==> config.mk <==
export PLATFORM = asap7
export DESIGN_NAME = serial_add_ctrl
export DESIGN_NICKNAME = d
export VERILOG_FILES = /design/src/rtl/serial_add_pkg.sv /design/src/rtl/serial_add_ctrl_fa_cell.sv /design/src/rtl/serial_add_ctrl.sv
export SDC_FILE = /design/constraint.sdc
export NUM_CORES = 1
export LEC_CHECK = 0
export BUFFER_PORTS_ARGS = -buffer_cell BUFx3_ASAP7_75t_R
export CAP_MARGIN = 20
export CORE_AREA = 1 1 7.8 8
export CORNER = BC
export CTS_BUF_LIST = BUFx8_ASAP7_75t_R BUFx16f_ASAP7_75t_R
export DETAILED_ROUTE_END_ITERATION = 7
export DIE_AREA = 0 0 8.8 9
export PLACE_DENSITY = 0.95
export SLEW_MARGIN = 10
export SYNTH_ARGS = -nofsm -noshare
export SYNTH_HDL_FRONTEND = slang
export SYNTH_SLANG_ARGS = --single-unit
==> constraint.sdc <==
# times in ps, capacitances in fF
create_clock -name clk_i -period 300 [get_ports clk_i]
set_clock_uncertainty 20 [all_clocks]
set_input_delay 15 -clock clk_i [delete_from_list [all_inputs] [get_ports clk_i]]
set_output_delay 15 -clock clk_i [all_outputs]
set_load 1 [all_outputs]
==> src/rtl/serial_add_pkg.sv <==
// Shared types and limits for the bit-serial adder controller.
package serial_add_pkg;

    localparam int SERIAL_ADD_MAX_WIDTH = 32;

    typedef enum logic [1:0] {
        IDLE  = 2'd0,
        SHIFT = 2'd1,
        DONE  = 2'd2
    } serial_add_state_e;

endpackage

==> src/rtl/serial_add_ctrl_fa_cell.sv <==
// Combinational 1-bit full adder shared by every bit position of a serial add.
module fa_cell (
    input  logic a_i,
    input  logic b_i,
    input  logic c_i,
    output logic s_o,
    output logic cy_o
);

    assign s_o  = a_i ^ b_i ^ c_i;
    assign cy_o = (a_i & b_i) | ((a_i ^ b_i) & c_i);

endmodule

==> src/rtl/serial_add_ctrl.sv <==
// Bit-serial adder controller: sequences one fa_cell over WIDTH-bit operands, LSB first.
// Optional signed-overflow output is enabled by defining SERIAL_ADD_OVF_EN.
module serial_add_ctrl
    import serial_add_pkg::*;
#(
    parameter int WIDTH = 8
) (
    input  logic             clk_i,
    input  logic             rst_n_i,
    input  logic             start_i,
    input  logic [WIDTH-1:0] a_i,
    input  logic [WIDTH-1:0] b_i,
    input  logic             cin_i,
    output logic             busy_o,
    output logic             done_o,
    output logic [WIDTH-1:0] sum_o,
    output logic             cout_o
`ifdef SERIAL_ADD_OVF_EN
  , output logic             ovf_o
`endif
);

    localparam int CNT_W = (WIDTH > 1) ? $clog2(WIDTH) : 1;
    localparam logic [CNT_W-1:0] CNT_LAST = CNT_W'(WIDTH - 1);

    serial_add_state_e state_q, state_d;
    logic [WIDTH-1:0]  op_a_q, op_a_d, op_b_q, op_b_d;
    logic [WIDTH-1:0]  res_q, res_d, res_shift;
    logic [WIDTH-1:0]  sum_q, sum_d;
    logic [CNT_W-1:0]  cnt_q, cnt_d;
    logic              carry_q, carry_d;
    logic              busy_q, busy_d, done_q, done_d;
    logic              cout_q, cout_d;
    logic              ovf_q, ovf_d;
    logic              fa_s, fa_cy, accept;

    fa_cell u_fa (
        .a_i  (op_a_q[0]),
        .b_i  (op_b_q[0]),
        .c_i  (carry_q),
        .s_o  (fa_s),
        .cy_o (fa_cy)
    );

    // Result register with the new sum bit entering at the MSB side.
    always_comb begin
        res_shift            = res_q >> 1;
        res_shift[WIDTH-1]   = fa_s;
    end

    // FSM and datapath next-state; carry_q holds the carry into the MSB on the last bit.
    always_comb begin
        state_d = state_q;
        op_a_d  = op_a_q;
        op_b_d  = op_b_q;
        res_d   = res_q;
        cnt_d   = cnt_q;
        carry_d = carry_q;
        busy_d  = busy_q;
        done_d  = 1'b0;
        sum_d   = sum_q;
        cout_d  = cout_q;
        ovf_d   = ovf_q;
        accept  = 1'b0;
        case (state_q)
            IDLE: begin
                busy_d = 1'b0;
                if (start_i) begin
                    accept = 1'b1;
                end else begin
                    state_d = IDLE;
                end
            end
            SHIFT: begin
                op_a_d  = op_a_q >> 1;
                op_b_d  = op_b_q >> 1;
                res_d   = res_shift;
                carry_d = fa_cy;
                cnt_d   = cnt_q + CNT_W'(1);
                if (cnt_q == CNT_LAST) begin
                    state_d = DONE;
                    busy_d  = 1'b0;
                    done_d  = 1'b1;
                    sum_d   = res_shift;
                    cout_d  = fa_cy;
                    ovf_d   = carry_q ^ fa_cy;
                end else begin
                    busy_d  = 1'b1;
                end
            end
            DONE: begin
                busy_d = 1'b0;
                if (start_i) begin
                    accept = 1'b1;
                end else begin
                    state_d = IDLE;
                end
            end
            default: begin
                state_d = IDLE;
                busy_d  = 1'b0;
            end
        endcase
        if (accept) begin
            state_d = SHIFT;
            op_a_d  = a_i;
            op_b_d  = b_i;
            carry_d = cin_i;
            res_d   = '0;
            cnt_d   = '0;
            busy_d  = 1'b1;
        end else begin
            state_d = state_d;
        end
    end

    // State and output registers with synchronous active-low reset.
    always_ff @(posedge clk_i) begin
        if (!rst_n_i) begin
            state_q <= IDLE;
            op_a_q  <= '0;
            op_b_q  <= '0;
            res_q   <= '0;
            cnt_q   <= '0;
            carry_q <= 1'b0;
            busy_q  <= 1'b0;
            done_q  <= 1'b0;
            sum_q   <= '0;
            cout_q  <= 1'b0;
            ovf_q   <= 1'b0;
        end else begin
            state_q <= state_d;
            op_a_q  <= op_a_d;
            op_b_q  <= op_b_d;
            res_q   <= res_d;
            cnt_q   <= cnt_d;
            carry_q <= carry_d;
            busy_q  <= busy_d;
            done_q  <= done_d;
            sum_q   <= sum_d;
            cout_q  <= cout_d;
            ovf_q   <= ovf_d;
        end
    end

    assign busy_o = busy_q;
    assign done_o = done_q;
    assign sum_o  = sum_q;
    assign cout_o = cout_q;
`ifdef SERIAL_ADD_OVF_EN
    assign ovf_o  = ovf_q;
`else
    logic unused_ovf;
    assign unused_ovf = ovf_q;
`endif

endmodule

==> results.json, run 1 <==
{
  "stdcell_area_um2": 34.06,
  "synth-seq-area-share": 0.4303,
  "critPathArrivalTime_ps": 215,
  "rrSetupSlack_ps": 94,
  "drtIter0Drc": 63,
  "ant_nets": 0,
  "rows": 25,
  "grtUsageTotal": 0.08476,
  "grt_pass1_wl_um": 846,
  "dieArea_um2": 79.20,
  "wl_um": 515,
  "diodes": 0,
  "synth_compound_area_frac": 0.2630,
  "holdPathStages": 3,
  "cts-root-buf": "BUFx8",
  "path_class": "flop to flop",
  "grt_max_degree": 32,
  "syn_nets": 235,
  "route.detailed.drc": 0,
  "fp.dieH_um": 9,
  "yosysWarnings": 1,
  "maxSlewViolCount": 0,
  "max_freq_ghz": 4.854,
  "via_per_inst": 6.647,
  "via_count": 2187,
  "worst_hold_startpoint": "rst_n_i",
  "numCtsBuffers": 5,
  "p_leak_nw": 21.93,
  "top_layer_used": "M5",
  "startpoint_type": "flop",
  "clk_path_buf_depth": 2,
  "ys_types": 25,
  "synth_comb_area_leader": "compound AO/OA/AOI/OAI gates",
  "r2r_cells": 3,
  "cts.htree.levels": 2,
  "synthesis.instances": 214,
  "drive_above_1_share": 0.4731,
  "setup_viol": 0,
  "timing.rr.end": "res_q[6]",
  "place_area_um2": 29.86,
  "endpoint_kind": "flop",
  "final_core_util": 0.7475,
  "route.m3.wl_um": 255,
  "placeableCoreArea_um2": 45.56,
  "drtPass1Iterations": 4,
  "peakVddDrop_uv": 3220,
  "syn_area_um2": 27.10,
  "layout_commonest_cell": "BUFx2",
  "grt-ovfl-total": 0,
  "post_synth.cell_area_avg_um2": 0.1267,
  "synth_xor_area_frac": 0,
  "p_per_area_nw_per_um2": 13740,
  "ios": 31,
  "initial_core_util": 0.5949,
  "io_buffers": 30,
  "dr_wl_m4_um": 61,
  "finalCritPeriodShare": 0.6867,
  "relSlewSlack": 0.7620,
  "insertion_delay_ps": 38,
  "path_clk_slew_ps": 14,
  "cts_tree": "done",
  "rsz0062_at_grt": "no",
  "drv_cap": 0,
  "holdPathEnd": "state_q[0]",
  "synth_fa_ha_area_frac": 0.007531,
  "setup_tns_ps": 0,
  "worst-slew-pin-transition_ps": 76.16,
  "wire_per_inst_um": 1.565,
  "r2r-start": "state_q[0]",
  "hold_violations": 0,
  "place_hpwl_um": 298.7,
  "outcome": "finished, final reports clean",
  "syn2layout_area_growth_pct": 25.66,
  "min_path_type": "input port to flop",
  "grt_pass1_vias": 2066,
  "period_minus_slack_ps": 206.0,
  "die_w_um": 8.800,
  "routabilityCongestion": 0.4764,
  "final_nets": 299,
  "synth-simple-area-share": 0.1721,
  "required_ps": 309,
  "path_max_fanout": 26,
  "final_cell_mix": "BUFx2 (42), INVx1 (41), DFFHQNx1 (40)",
  "fill_cells": 203,
  "cts_sinks": 40,
  "yosys_register_bits": 40,
  "wl_m2_um": 171
}
## registers in the layout, summed over array words and instances (netlist names)
name,count
done_o,1
state_q,2
op_b_q,8
carry_q,1
res_q,7
cout_o,1
busy_o,1
sum_o,8
op_a_q,8
cnt_q,3
## area by class of cell
class                   instances  area (µm²)  share of cell area
well taps                      50       1.458             0.04281
repair buffers                 75       5.949              0.1747
clock buffers                   6       1.050             0.03082
flip-flops and latches         40       11.66              0.3425
inverters                      41       1.852             0.05437
clock inverters                 2     0.08748            0.002568
multi-input cells             115       12.00              0.3523
## cells by family after synthesis
| family | after synthesis |
|---|---|
| fa+ha+maj | 1 |
| flops | 40 |
| simple gates | 49 |
| compound gates | 65 |
| buf+inv | 59 |
## where the power goes
part	leakage (nW)	switching (mW)	internal [mW]
Clock	0.946	0.0690	0.0919
Sequential	6.52	0.00527	0.217
Combinational	14.5	0.0369	0.0477
## Yosys cell counts
cell	instances	share of area
AND2x2	16	0.052
AND3x1	2	0.0065
AO21x1	20	0.065
AO31x2	1	0.0086
AO32x1	15	0.065
BUFx2	11	0.030
BUFx3	3	0.0097
BUFx4f	1	0.0043
BUFx5	1	0.0043
BUFx6f	2	0.011
DFFHQNx1	40	0.43
FAx1	1	0.0075
INVx1	39	0.063
INVx2	1	0.0022
INVx4	1	0.0032
NAND2x1	4	0.013
NAND2x2	1	0.0054
NOR3x1	2	0.012
OA211x2	22	0.095
OA21x2	6	0.023
OA31x2	1	0.0081
OR2x4	1	0.0043
OR3x1	13	0.042
OR3x2	1	0.0038
OR4x1	9	0.034
## stage by stage
stage          hold WS, ps  total power, mW  setup slack (ps)  instances
2_1_floorplan        6.076           0.2879             130.9        214
3_3_place_gp         16.58           0.2979             98.17        279
3_5_place_dp         16.67           0.2987             95.52        279
4_1_cts              1.684           0.4672             98.66        329
5_1_grt              2.229           0.4792             89.93        329
6_report             1.811           0.4679             93.98        329
## per-layer routing
layer / global-route usage / vias up
M1: - / 863
M2: 0.1618 / 1125
M3: 0.1738 / 172
M4: 0.03542 / 27
M5: 0.04387 / 0
M6: 0 / 0
M7: 0 / -
## worst max-delay path: stages, from the launching register on
cell and delay (ps):
DFFHQNx1 64, INVx2 42, NAND2x1 41, OA211x2 27
## timing repair
action                                  4_1_cts  5_1_grt
gates resized for setup                       0        0
hold buffers                                 42        0
endpoints found under the setup margin        0        0
setup buffers                                 0        0
endpoints found under the hold margin        22        0
## worst max path at each step
stage | start | endpoint | slack (ps) | depth (start not counted)
2_1_floorplan | state_q[0] | cout_o | 131 | 4
3_3_place_gp | state_q[0] | cnt_q[1] | 98 | 3
3_5_place_dp | state_q[0] | cnt_q[1] | 96 | 3
4_1_cts | state_q[0] | cnt_q[1] | 99 | 3
5_1_grt | state_q[0] | res_q[5] | 90 | 3
6_report | state_q[0] | res_q[6] | 94 | 3
Note: power is estimated with default switching activity, not from simulation.
==> run 2: changes to the inputs <==
--- a/config.mk
+++ b/config.mk
@@ -7,12 +7,12 @@
 export LEC_CHECK = 0
 export BUFFER_PORTS_ARGS = -buffer_cell BUFx3_ASAP7_75t_R
 export CAP_MARGIN = 20
-export CORE_AREA = 1 1 7.8 8
+export CORE_AREA = 1 1 8 8.2
 export CORNER = BC
 export CTS_BUF_LIST = BUFx8_ASAP7_75t_R BUFx16f_ASAP7_75t_R
 export DETAILED_ROUTE_END_ITERATION = 7
-export DIE_AREA = 0 0 8.8 9
-export PLACE_DENSITY = 0.95
+export DIE_AREA = 0 0 9 9.2
+export PLACE_DENSITY = 0.91
 export SLEW_MARGIN = 10
 export SYNTH_ARGS = -nofsm -noshare
 export SYNTH_HDL_FRONTEND = slang
==> constraint.sdc (replaced) <==
# times in ps, capacitances in fF
create_clock -name clk_i -period 215 [get_ports clk_i]
set_clock_uncertainty 20 [all_clocks]
set_input_delay 10.75 -clock clk_i [delete_from_list [all_inputs] [get_ports clk_i]]
set_output_delay 10.75 -clock clk_i [all_outputs]
set_load 1 [all_outputs]
==> run 2 against run 1 <==
  * Maximum frequency grew 3.4%
  * Clock-buffer cell count is the same
  * Worst hold slack gained 0.40 ps
  * Critical path type unchanged
  * Non-clock buffer count grew 17
  * Global-route usage grew 0.50 points
  * Via count grew 5.6%
  * Largest power group unchanged
  * Design area grew 4.5%
  * Sequential power grew 40%
  * Critical path depth grew 2
==> results.json, run 2 (synthesized netlist as in run 1, its figures left out) <==
{
  "place_area_um2": 30.27,
  "max_freq_ghz": 5.021,
  "relSlewSlack": 0.7961,
  "initial_core_util": 0.5543,
  "grt_max_degree": 31,
  "final_cell_mix": "BUFx2 (55), DFFHQNx1 (40), INVx1 (39)",
  "drv_cap": 0,
  "diodes": 0,
  "r2r_cells": 5,
  "route.detailed.drc": 0,
  "grt_pass1_vias": 2173,
  "drive_above_1_share": 0.5101,
  "setup_tns_ps": 0,
  "placeableCoreArea_um2": 48.90,
  "wire_per_inst_um": 1.664,
  "stdcell_area_um2": 35.60,
  "p_total_mw": 0.6977,
  "grt-ovfl-total": 0,
  "required_ps": 228,
  "syn2layout_area_growth_pct": 31.36,
  "wl_um": 579,
  "die_w_um": 9,
  "rows": 26,
  "via_per_inst": 6.638,
  "worst_hold_startpoint": "rst_n_i",
  "routabilityCongestion": 0.4989,
  "crit_path_end": "op_b_q[0]",
  "final_nets": 316,
  "grt_pass1_wl_um": 971,
  "path_max_fanout": 17,
  "rrSetupSlack_ps": 16,
  "path_class": "flop to flop",
  "grtUsageTotal": 0.08979,
  "worst-slew-pin-transition_ps": 65.24,
  "cts.htree.levels": 2,
  "insertion_delay_ps": 37,
  "cp-startpoint": "state_q[0]",
  "critPathArrivalTime_ps": 212,
  "p_leak_nw": 23.08,
  "fp.dieH_um": 9.200,
  "peakVddDrop_uv": 5609,
  "cts_sinks": 40,
  "numCtsBuffers": 5,
  "layout_commonest_cell": "BUFx2",
  "ant_nets": 0,
  "final_core_util": 0.7281,
  "via_count": 2310,
  "startpoint_type": "flop",
  "timing.rr.end": "op_b_q[0]",
  "hold_violations": 0,
  "setup_viol": 0,
  "endpoint_kind": "flop",
  "dieArea_um2": 82.80,
  "rsz0062_at_grt": "no",
  "cts-root-buf": "BUFx8",
  "cts_tree": "done",
  "place_hpwl_um": 334.1,
  "outcome": "finished, final reports clean",
  "path_clk_slew_ps": 13,
  "min_path_type": "input port to flop",
  "p_per_area_nw_per_um2": 19600,
  "drtPass1Iterations": 3,
  "ios": 31,
  "fill_cells": 234,
  "finalCritPeriodShare": 0.9263,
  "maxSlewViolCount": 0,
  "hold_ws_ps": 2.215,
  "post_cts_resized": 0,
  "drtIter0Drc": 48,
  "io_buffers": 30,
  "postCtsSetupBuffers": 0,
  "r2r-start": "state_q[0]",
  "period_minus_slack_ps": 199.2,
  "clk_path_buf_depth": 2
}
## run 2: cell count changes in the layout (fill, tap and decap cells not counted)
cell     delta
BUFx16f     +1
BUFx8       -1
INVx2       +1
BUFx3       +4
INVx1       -2
BUFx2      +13
INVx3       +1
## run 2: timing repair
| item | 4_1_cts | 5_1_grt |
|---|---|---|
| hold endpoints to repair | 22 | 0 |
| hold buffers | 55 | 0 |
| setup endpoints to repair | 0 | 0 |
## run 2: layout make-up
class | instances | area, µm² | area share
clock buffer | 6 | 1.196 | 0.03358
clock inverter | 2 | 0.1312 | 0.003685
inverter | 41 | 1.852 | 0.05201
multi-input combinational | 115 | 12.00 | 0.3370
sequential | 40 | 11.66 | 0.3276
tap | 52 | 1.516 | 0.04259
timing repair buffer | 92 | 7.246 | 0.2035
## run 2: how the worst min path moves through the flow
stage,endpoint,slack [ps],cells past startpoint
6_report,state_q[1],2,3
3_3_place_gp,op_a_q[7],13,2
2_1_floorplan,op_a_q[7],2,1
4_1_cts,done_o,0.7,3
5_1_grt,state_q[1],4,3
3_5_place_dp,op_b_q[7],13,2
## run 2: critical path, stage by stage, from the launching register on
cell      delay (ps)
DFFHQNx1          54
BUFx3             28
AND2x2            32
AO32x1            29
OA21x2            17
BUFx2             13
## run 2: through the flow
stage | setup slack (ps) | std cells
after CTS | 22.67 | 348
after global routing | 14.18 | 348
after global placement | 36.05 | 285
after detailed placement | 33.39 | 285
final | 15.84 | 348
after floorplan | 45.86 | 214
## run 2: power breakdown
| part | switching, mW | leakage [nW] | internal, mW |
|---|---|---|---|
| logic | 0.0571 | 15.4 | 0.0761 |
| clock network | 0.104 | 1.17 | 0.151 |
| registers | 0.00719 | 6.52 | 0.303 |
| total | 0.168 | 23.1 | 0.530 |
## run 2: per-layer routing
layer,GRT usage,vias up,routed length [µm]
M3,0.1833,192,292
M7,0,-,0
M4,0.02398,33,63
M1,-,897,-
M2,0.1953,1188,200
M5,0.03354,0,23
M6,0,0,0
==> run 3: changes to the inputs <==
--- a/config.mk
+++ b/config.mk
@@ -12,7 +12,9 @@
 export CTS_BUF_LIST = BUFx8_ASAP7_75t_R BUFx16f_ASAP7_75t_R
 export DETAILED_ROUTE_END_ITERATION = 7
 export DIE_AREA = 0 0 9 9.2
+export GPL_TIMING_DRIVEN = 1
 export PLACE_DENSITY = 0.91
+export RECOVER_POWER = 25
 export SLEW_MARGIN = 10
 export SYNTH_ARGS = -nofsm -noshare
 export SYNTH_HDL_FRONTEND = slang
==> run 3 against run 2 <==
  * Via count down 1.0%
  * Sequential cell count unchanged
  * Critical endpoint unchanged
  * Combinational power about the same
  * Cell count unchanged
  * Register-to-register slack about the same
  * Clock-buffer cell count unchanged
  * Clock power about the same
  * First-iteration DRC count down 4.2%
  * Die area unchanged
  * Maximum frequency down 0.43%
==> results.json, run 3 (synthesized netlist as in run 1, its figures left out) <==
{
  "outcome": "finished, final reports clean",
  "startpoint_type": "flop",
  "placeableCoreArea_um2": 48.90,
  "cts_tree": "done",
  "critPathArrivalTime_ps": 213,
  "cpMaxStageDelayCell": "DFFHQNx1",
  "seqPwrFrac": 0.445,
  "routabilityCongestion": 0.4989,
  "io_buffers": 30,
  "r2r-start": "state_q[0]",
  "cts.htree.levels": 2,
  "setup_tns_ps": 0,
  "cts_sinks": 40,
  "critical_path_cell_count": 5,
  "postCtsSetupBuffers": 0,
  "setup_ws_ps": 14.97,
  "dieArea_um2": 82.80,
  "place_hpwl_um": 334.1,
  "worst-slew-pin-transition_ps": 65.37,
  "min_path_type": "input port to flop",
  "p_comb_frac": 0.190,
  "rows": 26,
  "hold_ws_ps": 3.355,
  "rrSetupSlack_ps": 15,
  "rsz0062_at_grt": "no",
  "crit_path_end": "op_b_q[0]",
  "route.detailed.drc": 0,
  "place_area_um2": 30.27,
  "p_leak_nw": 22.67,
  "layout_commonest_cell": "BUFx2",
  "grt-ovfl-total": 0,
  "grtUsageTotal": 0.08979,
  "power.switching_mw": 0.1673,
  "drtPass1Iterations": 4,
  "timing.rr.end": "op_b_q[0]",
  "critPathMaxStageDelay_ps": 54,
  "grt_pass1_wl_um": 971,
  "finalCritPeriodShare": 0.9304,
  "insertion_delay_ps": 37,
  "ios": 31,
  "p_int_mw": 0.5297,
  "grt_max_degree": 31,
  "endpoint_kind": "flop",
  "crit_family": "flip-flops",
  "setup_viol": 0,
  "hold_violations": 0,
  "via_count": 2286,
  "syn2layout_area_growth_pct": 30.72,
  "clk_path_buf_depth": 2,
  "via_per_inst": 6.569,
  "cp-startpoint": "state_q[0]",
  "post_cts_resized": 0,
  "switching_share": 0.2400,
  "ant_nets": 0,
  "relSlewSlack": 0.7957,
  "period_minus_slack_ps": 200.0,
  "max_freq_ghz": 4.999,
  "final_cell_mix": "BUFx2 (66), DFFHQNx1 (40), INVx1 (39)",
  "drtIter0Drc": 46,
  "cts-root-buf": "BUFx8",
  "numCtsBuffers": 5,
  "p_per_area_nw_per_um2": 19670,
  "stdcell_area_um2": 35.43,
  "drv_cap": 0,
  "place_ws_ps": 33.39,
  "worstPathCellList": "BUFx3, AND2x2, AO32x1, OA21x2, BUFx2",
  "wl_um": 573,
  "path_clk_slew_ps": 13,
  "cp_num_buf_inv": 2,
  "maxSlewViolCount": 0,
  "final_nets": 316,
  "wire_per_inst_um": 1.647,
  "clkPwrFrac": 0.365,
  "path_class": "flop to flop",
  "path_max_fanout": 17,
  "r2r_cells": 5,
  "initial_core_util": 0.5543,
  "grt_pass1_vias": 2173,
  "p_total_mw": 0.6970,
  "required_ps": 228,
  "fill_cells": 239,
  "drive_above_1_share": 0.5068,
  "die_w_um": 9,
  "peakVddDrop_uv": 5620,
  "fp.dieH_um": 9.200,
  "diodes": 0
}
run 3: changes by cell type in the layout (fill, tap and decap cells not counted):
cell   change
BUFx3     -11
OR3x1      +1
BUFx2     +11
OR3x2      -1
run 3: worst min-delay path: stages:
cell and delay, ps:
BUFx2 10, BUFx3 23, AND2x2 23
run 3: metrics by stage:
stage                     cells    util
after CTS                   348  0.7281
after detailed placement    285  0.6190
after floorplan             214       -
after global placement      285  0.6190
after global routing        348  0.7245
final                       348  0.7245
run 3: repair_timing:
| item | in CTS | in global routing |
|---|---|---|
| endpoints found under the setup margin | 0 | 0 |
| hold buffers | 55 | 0 |
| hold endpoints to repair | 22 | 0 |
run 3: final cells by class:
type | count | area, µm² | share of cell area
Multi-Input combinational cell | 115 | 11.98 | 0.3383
Sequential cell | 40 | 11.66 | 0.3292
Tap cell | 52 | 1.516 | 0.04280
Timing Repair Buffer | 92 | 7.086 | 0.2000
Inverter | 41 | 1.852 | 0.05226
Clock inverter | 2 | 0.1312 | 0.003704
Clock buffer | 6 | 1.196 | 0.03374
run 3: worst min path at each step:
stage	from	end	slack, ps	cells after the start
final	rst_n_i	state_q[1]	3	3
after global routing	rst_n_i	state_q[1]	4	3
after CTS	rst_n_i	done_o	0.7	3
after detailed placement	b_i[7]	op_b_q[7]	13	2
after global placement	a_i[7]	op_a_q[7]	13	2
after floorplan	a_i[7]	op_a_q[7]	2	1
run 3: routing by layer:
layer	wire (µm)	up-vias	track usage
M5	20	0	0.03354
M6	0	0	0
M1	-	897	-
M3	291	188	0.1833
M2	194	1177	0.1953
M7	0	-	0
M4	66	24	0.02398
run 3: power by group through the flow:
| stage | Clock (mW) | Sequential (mW) | Combinational, mW |
|---|---|---|---|
| after global routing | 0.263 | 0.310 | 0.138 |
| after CTS | 0.254 | 0.310 | 0.130 |
| after detailed placement | 0 | 0.318 | 0.103 |
| after floorplan | 0 | 0.317 | 0.0846 |
| final | 0.254 | 0.310 | 0.133 |
| after global placement | 0 | 0.318 | 0.101 |
